==> config.mk <==
export PLATFORM = asap7
export DESIGN_NAME = if_fetch_stage_flat
export DESIGN_NICKNAME = d
export VERILOG_FILES = /design/src/rtl/if_fetch_stage_if.sv /design/src/rtl/if_fetch_stage.sv /design/src/flat_wrapper.sv
export SDC_FILE = /design/constraint.sdc
export NUM_CORES = 1
export LEC_CHECK = 0
export BUFFER_PORTS_ARGS = -buffer_cell BUFx2_ASAP7_75t_R
export CORE_ASPECT_RATIO = 0.75
export CORE_MARGIN = 1
export CORE_UTILIZATION = 35
export CORNER = WC
export DETAILED_ROUTE_END_ITERATION = 8
export HOLD_SLACK_MARGIN = 5.0
export PLACE_DENSITY = 0.7
export SYNTH_ARGS = -nofsm -noshare
export SYNTH_HDL_FRONTEND = slang
export SYNTH_SLANG_ARGS = --single-unit
==> constraint.sdc <==
# times in ps, capacitances in fF
create_clock -name clk -period 836 [get_ports clk]
set_input_delay 167.2 -clock clk [delete_from_list [all_inputs] [get_ports clk]]
set_output_delay 167.2 -clock clk [all_outputs]
set_load 1 [all_outputs]
==> src/rtl/if_fetch_stage_if.sv <==
// Bus bundle between the fetch stage, instruction memory, hazard unit and IF/ID register.
interface if_fetch_stage_if;
    localparam int unsigned AW = 8;
    localparam int unsigned DW = 32;
    localparam int unsigned CW = 16;

    logic          LE;
    logic          Branch_Taken;
    logic [AW-1:0] Target_Addr;
    logic          Squash_Delay;
    logic [DW-1:0] Inst_Mem_Data;
    logic [AW-1:0] Inst_Mem_Addr;
    logic [DW-1:0] Inst_out;
    logic [AW-1:0] PC_Front_out;
    logic [AW-1:0] PC_Back_out;
    logic          Valid_out;
    logic [CW-1:0] Fetch_Count;

    modport master (
        output LE, Branch_Taken, Target_Addr, Squash_Delay, Inst_Mem_Data,
        input  Inst_Mem_Addr, Inst_out, PC_Front_out, PC_Back_out, Valid_out, Fetch_Count
    );

    modport slave (
        input  LE, Branch_Taken, Target_Addr, Squash_Delay, Inst_Mem_Data,
        output Inst_Mem_Addr, Inst_out, PC_Front_out, PC_Back_out, Valid_out, Fetch_Count
    );
endinterface

==> src/rtl/if_fetch_stage.sv <==
// PA-RISC instruction-fetch stage: PC front/back queue with delayed branching,
// optional delay-slot squash, stall hold with captured redirects, and a fetch counter.
module if_fetch_stage #(
    parameter logic [7:0] RESET_PCF = 8'd0
) (
    input  logic             clk,
    input  logic             Reset,
    if_fetch_stage_if.slave  bus
);
    localparam int unsigned AW = 8;
    localparam int unsigned DW = 32;
    localparam int unsigned CW = 16;
    localparam logic [AW-1:0] ALIGN_MASK = AW'(8'hFC);
    localparam logic [CW-1:0] CNT_MAX    = CW'(16'hFFFF);

    typedef enum logic [1:0] {
        BOOT = 2'd0,
        RUN  = 2'd1,
        HOLD = 2'd2
    } state_e;

    state_e        state_q, state_d;
    logic [AW-1:0] pcf_q, pcf_d;
    logic [AW-1:0] pcb_q, pcb_d;
    logic          squash_q, squash_d;
    logic          pend_q, pend_d;
    logic [AW-1:0] pend_tgt_q, pend_tgt_d;
    logic          pend_sq_q, pend_sq_d;
    logic [CW-1:0] fetch_cnt_q, fetch_cnt_d;

    logic          running_c;
    logic          advance_c;
    logic          redirect_c;
    logic [AW-1:0] redir_tgt_c;
    logic          redir_sq_c;
    logic          valid_c;
    logic [DW-1:0] inst_c;

    always_ff @(posedge clk) begin
        if (Reset) begin
            state_q     <= BOOT;
            pcf_q       <= RESET_PCF;
            pcb_q       <= RESET_PCF + AW'(4);
            squash_q    <= 1'b0;
            pend_q      <= 1'b0;
            pend_tgt_q  <= '0;
            pend_sq_q   <= 1'b0;
            fetch_cnt_q <= '0;
        end else begin
            state_q     <= state_d;
            pcf_q       <= pcf_d;
            pcb_q       <= pcb_d;
            squash_q    <= squash_d;
            pend_q      <= pend_d;
            pend_tgt_q  <= pend_tgt_d;
            pend_sq_q   <= pend_sq_d;
            fetch_cnt_q <= fetch_cnt_d;
        end
    end

    // BOOT always leaves after one cycle; afterwards LE picks RUN vs HOLD.
    always_comb begin
        state_d = state_q;
        unique case (state_q)
            BOOT:      state_d = RUN;
            RUN, HOLD: state_d = bus.LE ? RUN : HOLD;
            default:   state_d = BOOT;
        endcase
    end

    // A live redirect takes priority over one captured during a stall.
    always_comb begin
        running_c   = (state_q != BOOT);
        advance_c   = running_c && bus.LE;
        redirect_c  = bus.Branch_Taken || pend_q;
        redir_tgt_c = bus.Branch_Taken ? (bus.Target_Addr & ALIGN_MASK) : pend_tgt_q;
        redir_sq_c  = bus.Branch_Taken ? bus.Squash_Delay : pend_sq_q;

        pcf_d       = pcf_q;
        pcb_d       = pcb_q;
        squash_d    = squash_q;
        pend_d      = pend_q;
        pend_tgt_d  = pend_tgt_q;
        pend_sq_d   = pend_sq_q;
        fetch_cnt_d = fetch_cnt_q;

        if (advance_c) begin
            pcf_d    = pcb_q;
            pcb_d    = redirect_c ? redir_tgt_c : pcb_q + AW'(4);
            squash_d = redirect_c && redir_sq_c;
            pend_d   = 1'b0;
            if (valid_c && (fetch_cnt_q != CNT_MAX))
                fetch_cnt_d = fetch_cnt_q + CW'(1);
        end else if (running_c && bus.Branch_Taken) begin
            pend_d     = 1'b1;
            pend_tgt_d = bus.Target_Addr & ALIGN_MASK;
            pend_sq_d  = bus.Squash_Delay;
        end
    end

    always_comb begin
        valid_c = (state_q != BOOT) && !squash_q;
        inst_c  = valid_c ? bus.Inst_Mem_Data : '0;
    end

    assign bus.Inst_Mem_Addr = pcf_q;
    assign bus.PC_Front_out  = pcf_q;
    assign bus.PC_Back_out   = pcb_q;
    assign bus.Valid_out     = valid_c;
    assign bus.Inst_out      = inst_c;
    assign bus.Fetch_Count   = fetch_cnt_q;
endmodule

==> src/flat_wrapper.sv <==
// flat-port wrapper written by rule: the top's interface ports become plain ports
module if_fetch_stage_flat 
#(
    parameter logic [7:0] RESET_PCF = 8'd0
)
  (clk, Reset, bus_LE, bus_Branch_Taken, bus_Target_Addr, bus_Squash_Delay, bus_Inst_Mem_Data, bus_Inst_Mem_Addr, bus_Inst_out, bus_PC_Front_out, bus_PC_Back_out, bus_Valid_out, bus_Fetch_Count);
  if_fetch_stage_if bus_i ();
  input  logic clk;
  input  logic Reset;
  input wire logic [$bits(bus_i.LE)-1:0] bus_LE;
  input wire logic [$bits(bus_i.Branch_Taken)-1:0] bus_Branch_Taken;
  input wire logic [$bits(bus_i.Target_Addr)-1:0] bus_Target_Addr;
  input wire logic [$bits(bus_i.Squash_Delay)-1:0] bus_Squash_Delay;
  input wire logic [$bits(bus_i.Inst_Mem_Data)-1:0] bus_Inst_Mem_Data;
  output wire logic [$bits(bus_i.Inst_Mem_Addr)-1:0] bus_Inst_Mem_Addr;
  output wire logic [$bits(bus_i.Inst_out)-1:0] bus_Inst_out;
  output wire logic [$bits(bus_i.PC_Front_out)-1:0] bus_PC_Front_out;
  output wire logic [$bits(bus_i.PC_Back_out)-1:0] bus_PC_Back_out;
  output wire logic [$bits(bus_i.Valid_out)-1:0] bus_Valid_out;
  output wire logic [$bits(bus_i.Fetch_Count)-1:0] bus_Fetch_Count;
  assign bus_i.LE = bus_LE;
  assign bus_i.Branch_Taken = bus_Branch_Taken;
  assign bus_i.Target_Addr = bus_Target_Addr;
  assign bus_i.Squash_Delay = bus_Squash_Delay;
  assign bus_i.Inst_Mem_Data = bus_Inst_Mem_Data;
  assign bus_Inst_Mem_Addr = bus_i.Inst_Mem_Addr;
  assign bus_Inst_out = bus_i.Inst_out;
  assign bus_PC_Front_out = bus_i.PC_Front_out;
  assign bus_PC_Back_out = bus_i.PC_Back_out;
  assign bus_Valid_out = bus_i.Valid_out;
  assign bus_Fetch_Count = bus_i.Fetch_Count;
  if_fetch_stage #(.RESET_PCF(RESET_PCF)) u_core (.clk(clk), .Reset(Reset), .bus(bus_i));
endmodule
==> results.md, run 1 <==
- Die width: 13.4 um
- DP HPWL: 608 um
- Post-CTS sizing: 0
- Clock power frac: 26.4%
- Cts hold-fix bufs: 0
- Vias post-DR: 2,739
- M3 routed WL: 306 um
- Clk Latency, worst-skew pair: 80 ps
- IO buf count: 109
- Highest routed layer: M5
- CTS root buffer: BUFx4
- GRT Util Overall: 6.44%
- Switching Share: 27.2%
- Tot Pwr: 0.000100 W
- Fmax: 1650 MHz
- Final wirelength: 774 um
- Via/cell ratio: 6.31
- Setup TNS: 0 ps
- Average size of a mapped cell: 0.116 um2
- CTS Buf Count: 5
- Wire length per cell: 1.78 um
- YS warnings: 1
- Status: completed
- Reg power frac: 48.5%
- Initial drt markers: 53
- DR WL M4: 106 um
- Final slew viol count: 0
- Slew @ Worst Pin: 219 ps
- Min Clock Period, post-route: 604 ps
- # rows: 31
- Worst path required time: 669 ps
- Unrepaired setup endpoints after global routing: no
- Internal: 0.0000725 W
- H-tree depth: 2
- Routability cong.: 0.587
- LEAKAGE: 542 nW
- Net Switching: 0.0000273 W
- Setup crit end kind: primary output
- Chip height: 10.5 um
- Total gr overflow: 0
- Final Skew: 5.18 ps
- Worst EP arrival: 437 ps
- Routed Antenna Nets: 0
- Largest net degree at the start of global routing: 44
- Initial core utilization: 35.9%
- Net count, final: 416
- Post-CTS Setup Inserts: 0
- Synthesis-to-layout area growth: 21.7%
- Final Cycle Share: 72.3%
- WL M2: 333 um
- Max-capacitance violation count: 0
- Final setup fails: 0
- Clk sinks: 39
- Synth unique cells: 32
- Share of cells above drive strength 1: 46.2%
- Vias in the first global route: 2,490
- Fin. Hold Viols: 0
- Synth Instances: 294
- Crit path launch type: flip-flop
- Worst slew margin: 31.5%
- VDD IR max: 646 uV
- Io pins: 118
- Drt first pass iters: 4
- DRC: 0
- Clock tree buffer depth: 2
- Synth Cell Area: 34.1 um2
- Crit path kind: flip-flop to primary output
- Power share of the combinational group: 25.1%
- First-pass GRT wire length: 1.19 mm
- Clock transition at path regs: 34 ps
- CTS tree: built
- Hold Crit Class: flip-flop to flip-flop
- Synth Register Bits: 39
- Sequential area share after synthesis: 33.4%
- Die area: 141 um2
- Power per standard cell area: 2420 mW/mm2
- CP Max Fanout: 43
- Core area: 94.9 um2
- N_diodes: 0
## through the flow
step | utilization [%] | instance area, um2 | instances | hold WS (ps) | setup WS [ps]
4_1_cts | 43.7 | 41.5 | 434 | 86.6 | 231
2_1_floorplan | - | 34.3 | 299 | 81.4 | 368
3_3_place_gp | 42.8 | 40.7 | 426 | 84.7 | 303
3_5_place_dp | 42.8 | 40.7 | 426 | 86.5 | 300
5_1_grt | 43.7 | 41.5 | 434 | 92.3 | 207
6_report | 43.7 | 41.5 | 434 | 86.9 | 232
## final timing paths
kind	start	endpoint	slack [ps]	cells past startpoint
worst max-delay path	u_core.state_q[0]	bus_Inst_out[7]	232	4
worst min-delay path	u_core.bus.Fetch_Count[15]	u_core.bus.Fetch_Count[15]	87	1
worst max register to register	u_core.state_q[0]	u_core.bus.PC_Back_out[5]	326	6
worst min register to register	u_core.bus.Fetch_Count[15]	u_core.bus.Fetch_Count[15]	87	1
## worst max-delay path, cell delays in order (launching register included)
cell and delay (ps):
DFFHQNx1 106, NAND2x1 31, BUFx2 113, AND3x1 65
BUFx2 32
## area by class of cell
type	instances	area, um2
fill	495	53.4
multi-input combinational	171	17.5
timing repair buffer	111	8.09
clock buffer	8	0.816
tap	62	1.81
inverter	37	1.62
sequential	39	11.4
tie	6	0.262
## cell usage in the layout (no fill, tap or decap), drive strengths merged
master / n
NOR2: 7
OR3: 12
OR4: 10
AND4: 1
OR2: 2
MAJ: 1
TIELO: 6
INV: 37
AO221: 3
DFFHQN: 39
OA21: 7
AOI21: 3
NAND2: 16
BUF: 119
OR5: 2
AOI211: 3
OA211: 17
XNOR2: 8
OAI21: 3
AND2: 14
AO21: 17
AND3: 43
NOR3: 1
AO32: 1
## state kept, by name, summed over array words and instances (netlist names)
name	cells
u_core.pend_q	1
u_core.bus.PC_Back_out	6
u_core.bus.Fetch_Count	16
u_core.pend_sq_q	1
u_core.state_q	2
u_core.squash_q	1
u_core.pend_tgt_q	6
u_core.bus.Inst_Mem_Addr	6
## logic make-up after synthesis
group	count (synthesis)	share of synthesized area, %
AO/OA/AOI/OAI	54	17.5
XOR/XNOR	8	3.93
adder cells (fa/ha/maj)	1	0.385
buffers and inverters	83	15.2
flip-flops	39	33.4
other	1	0.128
AND/OR/NAND/NOR	108	29.5
## synthesized netlist by cell type
cell      instances  share of area (%)
AND2x2           11                2.8
AND2x4            3                1.3
AND3x1           43                 11
AND4x1            1               0.30
AO21x1           17                4.4
AO221x1           3                1.3
AO32x1            1               0.34
AOI211x1          3                1.5
AOI21x1           3                1.0
BUFx2            42                9.0
BUFx3             1               0.26
BUFx5             1               0.34
BUFx6f            2               0.86
DFFHQNx1         39                 33
INVx1            37                4.7
MAJx2             1               0.38
NAND2x1          15                3.8
NAND2x2           1               0.43
NOR2x1            7                1.8
NOR3x1            1               0.47
OA211x2          17                5.8
OA21x2            7                2.1
OAI21x1           3                1.0
OR2x2             2               0.51
OR3x1            12                3.1
OR4x1             5                1.5
OR4x2             5                1.7
OR5x1             1               0.34
OR5x2             1               0.38
TIELOx1           1               0.13
XNOR2x1           4                2.1
XNOR2x2           4                1.9
## metal layers
metal,vias up,global-route usage (%)
M2,1388,16.3
M3,207,10.8
M6,0,0
M7,-,0
M1,1105,-
M4,39,2.49
M5,0,2.14
## power groups by stage
stage | sequential (W) | combinational, W | clock [W]
global placement | 0.0000503 | 0.0000251 | 0
finish | 0.0000486 | 0.0000251 | 0.0000265
CTS | 0.0000486 | 0.0000252 | 0.0000270
floorplan | 0.0000491 | 0.0000195 | 0
detailed placement | 0.0000503 | 0.0000252 | 0
global route | 0.0000488 | 0.0000264 | 0.0000283
No activity file was read; power rests on OpenSTA's default activity.
==> inputs of run 2 (changes only) <==
Settings changed: PLACE_DENSITY 0.7 to 0.73.
Clock period 836 ps to 500 ps, I/O delays scaled along.
==> results.md, run 2 (synthesized netlist as in run 1, its figures left out) <==
- Status: completed (unchanged)
- Worst path required time: 400 ps (was 669 ps)
- Total gr overflow: 0 (unchanged)
- Wire length per cell: 1.76 um (was 1.78 um)
- Crit path launch type: flip-flop (unchanged)
- Crit path kind: flip-flop to primary output (unchanged)
- Worst EP arrival: 382 ps (was 437 ps)
- IO buf count: 109 (unchanged)
- Routability cong.: 0.576 (was 0.587)
- Post-CTS Setup Inserts: 0 (unchanged)
- Clock power frac: 26.5% (was 26.4%)
- VDD IR max: 1150 uV (was 646 uV)
- Clock transition at path regs: 35 ps (was 34 ps)
- Final Cycle Share: 96.3%
- R2R Path End: u_core.bus.Fetch_Count[11] (was u_core.bus.PC_Back_out[5])
- Core area: 94.9 um2 (unchanged)
- Synthesis-to-layout area growth: 23.2% (was 21.7%)
- Setup TNS: 0 ps (unchanged)
- CP Max Fanout: 25 (was 43)
- Net count, final: 421 (was 416)
- CTS tree: built (unchanged)
- Die area: 141 um2 (unchanged)
- Most frequent cells in the layout: BUFx2, AND3x1, DFFHQNx1 (unchanged)
- Chip height: 10.5 um (unchanged)
- Internal: 0.000122 W (was 0.0000725 W)
- Beginning of the worst hold path: Reset (was u_core.bus.Fetch_Count[15])
- CTS root buffer: BUFx4 (unchanged)
- Max-capacitance violation count: 0 (unchanged)
- Routed Antenna Nets: 0 (unchanged)
- Setup crit end kind: primary output (unchanged)
- Hold Path End: u_core.bus.PC_Back_out[7] (was u_core.bus.Fetch_Count[15])
- Clk Latency, worst-skew pair: 80 ps (about the same)
- Max reg flops: 16 (unchanged)
- Launch point of the worst reg-to-reg path: u_core.bus.Fetch_Count[3] (was u_core.state_q[0])
- Clk sinks: 39 (unchanged)
- R2R cell count: 5 (was 6)
- Fmax: 2080 MHz
- GRT Util Overall: 6.58% (was 6.44%)
- Via/cell ratio: 6.35 (was 6.31)
- Vias post-DR: 2,788 (was 2,739)
- Initial core utilization: 35.9% (unchanged)
- Vias in the first global route: 2,500 (was 2,490)
- Setup WS pre-CTS: 54.7 ps (was 300 ps)
- DRC: 0 (unchanged)
- Final setup margin: 18.4 ps (was 232 ps)
- Die width: 13.4 um (unchanged)
- Min Clock Period, post-route: 482 ps
- Reg power frac: 47.5% (was 48.5%)
- Final slew viol count: 0 (unchanged)
- Commonest non-fill, non-tap cell in the layout: BUFx2 (unchanged)
- Final Skew: 5.00 ps (was 5.18 ps)
- Fin. Hold Viols: 0 (unchanged)
- Largest net degree at the start of global routing: 35 (was 44)
- First-pass GRT wire length: 1.23 mm (was 1.19 mm)
- CTS Buf Count: 5 (unchanged)
- Hold Path Depth: 2 (was 1)
- Clock tree buffer depth: 2 (unchanged)
- DP HPWL: 621 um (was 608 um)
- Switching Share: 27.4% (was 27.2%)
- R2r setup slk: 53 ps (was 326 ps)
- N_diodes: 0 (unchanged)
- H-tree depth: 2 (unchanged)
- Power share of the combinational group: 26.0% (was 25.1%)
- Drt first pass iters: 4 (unchanged)
- Hold Crit Class: input port to flip-flop (was flip-flop to flip-flop)
- Worst slew margin: 44.6% (was 31.5%)
- Io pins: 118 (unchanged)
- # rows: 31 (unchanged)
- Initial drt markers: 71 (was 53)
- Final setup fails: 0 (unchanged)
- Slew @ Worst Pin: 177 ps (was 219 ps)
- Share of cells above drive strength 1: 47.2% (was 46.2%)
- LEAKAGE: 551 nW (was 542 nW)
- Cts hold-fix bufs: 0 (unchanged)
- Final wirelength: 772 um (was 774 um)
- Power per standard cell area: 4010 mW/mm2 (was 2420 mW/mm2)
- Net Switching: 0.0000461 W (was 0.0000273 W)
- Unrepaired setup endpoints after global routing: no (unchanged)
- # fillers: 507 (was 495)
[run 2: cell count changes in the layout (fill, tap and decap cells not counted)]
cell	delta
BUFx5	+1
BUFx4f	+1
BUFx2	+2
BUFx3	+1
NAND2x2	+1
NAND2x1	-1
[run 2: per-stage QoR]
stage / total power [W] / area, um2 / std cells / util (%) / hold slack [ps]
3_3_place_gp: 0.000126 / 41.1 / 431 / 43.3 / 84.2
4_1_cts: 0.000169 / 41.9 / 439 / 44.1 / 56.1
5_1_grt: 0.000174 / 42.0 / 439 / 44.3 / 55.8
2_1_floorplan: 0.000114 / 34.3 / 299 / - / 81.4
6_report: 0.000168 / 42.0 / 439 / 44.3 / 57.5
3_5_place_dp: 0.000126 / 41.1 / 431 / 43.3 / 85.4
[run 2: cell type report]
type / instances / area, um2 / share of cell area [%]
timing repair buffer: 116 / 8.56 / 20.4
multi-input combinational: 171 / 17.6 / 41.8
inverter: 37 / 1.62 / 3.85
clock buffer: 8 / 0.816 / 1.94
tap: 62 / 1.81 / 4.30
tie: 6 / 0.262 / 0.625
sequential: 39 / 11.4 / 27.1
[run 2: how the worst max path moves through the flow]
stage                              startpoint                         end  slack [ps]  depth (start not counted)
global route                u_core.state_q[1]            bus_Inst_out[17]           2                          4
CTS                         u_core.state_q[1]            bus_Inst_out[14]          -3                          4
finish                      u_core.state_q[1]            bus_Inst_out[14]          18                          4
detailed placement  u_core.bus.Fetch_Count[0]  u_core.bus.Fetch_Count[11]          55                          5
floorplan           u_core.bus.Fetch_Count[1]  u_core.bus.Fetch_Count[11]          72                          6
global placement    u_core.bus.Fetch_Count[5]  u_core.bus.Fetch_Count[11]          58                          5
[run 2: critical path: stages, from the launching register on]
cell and delay [ps]:
DFFHQNx1 116, NAND2x2 47, BUFx4f 59, AND3x1 45
BUFx2 31
[run 2: timing repair]
action | in CTS | in global routing
setup endpoints to repair | 2 | 33
hold endpoints to repair | 0 | 0
pin swaps | 0 | 0
gates resized for setup | 0 | 3
[run 2: per-layer routing]
metal | track usage (%) | vias to the layer above | routed length (um)
M4 | 2.29 | 56 | 84
M3 | 11.1 | 191 | 318
M2 | 16.6 | 1425 | 332
M6 | 0 | 0 | 0
M1 | - | 1116 | -
M5 | 2.29 | 0 | 36
M7 | 0 | - | 0
[run 2: power by group through the flow]
stage | Combinational [W] | Clock, W | Sequential (W)
floorplan | 0.0000323 | 0 | 0.0000820
global route | 0.0000462 | 0.0000476 | 0.0000801
CTS | 0.0000439 | 0.0000453 | 0.0000799
finish | 0.0000438 | 0.0000447 | 0.0000800
global placement | 0.0000434 | 0 | 0.0000827
detailed placement | 0.0000438 | 0 | 0.0000827
==> inputs of run 3 (changes only) <==
Settings changed: CORE_UTILIZATION 35 to 40, PLACE_DENSITY 0.73 to 0.8.
==> results.md, run 3 (synthesized netlist as in run 1, its figures left out) <==
- Final slew viol count: 0 (unchanged)
- CTS Buf Count: 5 (unchanged)
- Clock transition at path regs: 58 ps (was 35 ps)
- Core area: 82.9 um2 (was 94.9 um2)
- Routability cong.: 0.544 (was 0.576)
- Power share of the combinational group: 27.2% (was 26.0%)
- Fin. Hold Viols: 0 (unchanged)
- Commonest non-fill, non-tap cell in the layout: BUFx2 (unchanged)
- Initial core utilization: 41.1% (was 35.9%)
- Power per standard cell area: 3880 mW/mm2 (was 4010 mW/mm2)
- Chip height: 9.99 um (was 10.5 um)
- H-tree depth: 2 (unchanged)
- LEAKAGE: 550 nW (was 551 nW)
- CP top delay family: flip-flops (unchanged)
- Cts hold-fix bufs: 0 (unchanged)
- # fillers: 428 (was 507)
- CP Max Fanout: 25 (unchanged)
- Final wirelength: 759 um (was 772 um)
- Setup crit end kind: primary output (unchanged)
- Vias in the first global route: 2,546 (was 2,500)
- IO buf count: 109 (unchanged)
- Max-capacitance violation count: 0 (unchanged)
- Wire length per cell: 1.74 um (was 1.76 um)
- Worst path cell trace: NAND2x2 -> BUFx4f -> AND3x1 -> BUFx2 (unchanged)
- CP max-delay cell: DFFHQNx1 (unchanged)
- WL M2: 314 um (was 332 um)
- Total gr overflow: 0 (unchanged)
- Hold Crit Class: input port to flip-flop (unchanged)
- Synthesis-to-layout area growth: 22.9% (was 23.2%)
- Post-DP Area: 41.0 um2 (was 41.1 um2)
- Clk Latency, worst-skew pair: 81 ps (was 80 ps)
- Most frequent cells in the layout: BUFx2, AND3x1, DFFHQNx1 (unchanged)
- Net count, final: 423 (was 421)
- Largest net degree at the start of global routing: 35 (unchanged)
- Via/cell ratio: 6.47 (was 6.35)
- Unrepaired setup endpoints after global routing: no (unchanged)
- Status: completed (unchanged)
- Setup TNS: 0 ps (unchanged)
- Final Cycle Share: 96.1% (was 96.3%)
- Clk sinks: 39 (unchanged)
- VDD IR max: 1240 uV (was 1150 uV)
- Worst path required time: 400 ps (about the same)
- M3 routed WL: 315 um (was 318 um)
- Clock tree buffer depth: 2 (unchanged)
- Clock power frac: 23.9% (was 26.5%)
- Final Skew: 8.30 ps (was 5.00 ps)
- Min Clock Period, post-route: 480 ps (was 482 ps)
- Fmax: 2080 MHz (about the same)
- Die area: 127 um2 (was 141 um2)
- Initial drt markers: 48 (was 71)
- N_diodes: 0 (unchanged)
- Final setup fails: 0 (unchanged)
- Buffers and inverters on the worst path: 2 (unchanged)
- Die width: 12.7 um (was 13.4 um)
- CTS root buffer: BUFx2 (was BUFx4)
- Switching Share: 28.6% (was 27.4%)
- Share of cells above drive strength 1: 47.5% (was 47.2%)
- # rows: 29 (was 31)
- CTS tree: built (unchanged)
- Worst EP arrival: 380 ps (was 382 ps)
- DP HPWL: 598 um (was 621 um)
- Crit path launch type: flip-flop (unchanged)
- Slew @ Worst Pin: 180 ps (was 177 ps)
- Max reg flops: 16 (unchanged)
- Final instance area: 41.9 um2 (was 42.0 um2)
- Vias post-DR: 2,828 (was 2,788)
- DR WL M4: 82 um (was 84 um)
- DRC: 0 (unchanged)
- Internal: 0.000116 W (was 0.000122 W)
- Critical Path Max Stage Delay: 118 ps (was 116 ps)
- Worst slew margin: 43.7% (was 44.6%)
- Drt first pass iters: 3 (was 4)
- Routed Antenna Nets: 0 (unchanged)
- Net Switching: 0.0000465 W (was 0.0000461 W)
- GRT Util Overall: 6.99% (was 6.58%)
- Reg power frac: 49.0% (was 47.5%)
- Crit path kind: flip-flop to primary output (unchanged)
- Io pins: 118 (unchanged)
- First-pass GRT wire length: 1.17 mm (was 1.23 mm)
[run 3: layout make-up]
class	instances	area (um2)	share of cell area, %
Sequential cell	39	11.4	27.2
Tie cell	6	0.262	0.626
Multi-Input combinational cell	171	17.6	41.9
Timing Repair Buffer	118	8.72	20.8
Inverter	37	1.62	3.86
Tap cell	58	1.69	4.04
Clock buffer	8	0.671	1.60
[run 3: path summary, 6_finish.rpt]
check | start | endpoint | slack, ps | cells after the start
setup / recovery | u_core.state_q[1] | bus_Inst_out[6] | 20 | 4
hold / removal | Reset | u_core.bus.PC_Back_out[7] | 49 | 2
setup reg to reg | u_core.bus.Fetch_Count[0] | u_core.bus.Fetch_Count[11] | 46 | 5
hold reg to reg | u_core.bus.Fetch_Count[15] | u_core.bus.Fetch_Count[15] | 84 | 1
[run 3: routing by layer]
metal	up-vias	GRT usage [%]	part of all wire [%]
M1	1121	-	-
M2	1457	16.6	41
M3	191	11.8	42
M4	59	2.99	11
M5	0	2.96	6.1
M6	0	0	0
M7	-	0	0
[run 3: power by group through the flow]
| stage | Clock, W | Combinational [W] | Sequential, W |
|---|---|---|---|
| floorplan | 0 | 0.0000323 | 0.0000820 |
| global placement | 0 | 0.0000433 | 0.0000827 |
| detailed placement | 0 | 0.0000437 | 0.0000828 |
| CTS | 0.0000392 | 0.0000440 | 0.0000796 |
| global route | 0.0000414 | 0.0000465 | 0.0000799 |
| finish | 0.0000388 | 0.0000442 | 0.0000796 |
[run 3: worst reg2reg max path, delay by kind of cell (launching register included)]
family	cells	stage delay (ps)
and+or+nand+nor	4	303
xor gates and xnor gates	1	24
DFF	1	109
[run 3: timing repair]
item / in CTS / in global routing
setup buffers: 0 / 2
gates resized for setup: 2 / 2
setup endpoints to repair: 23 / 33
hold endpoints to repair: 0 / 0
[run 3: through the flow]
step           util [%]  power (W)  hold slack (ps)  instances  worst slack, ps
2_1_floorplan         -   0.000114             81.4        299             71.7
3_3_place_gp       49.4   0.000126             84.4        427             58.0
3_5_place_dp       49.4   0.000126             85.1        427             53.6
4_1_cts            50.3   0.000163             46.3        435             3.25
5_1_grt            50.6   0.000168             44.8        437             1.06
6_report           50.6   0.000163             48.7        437             19.6
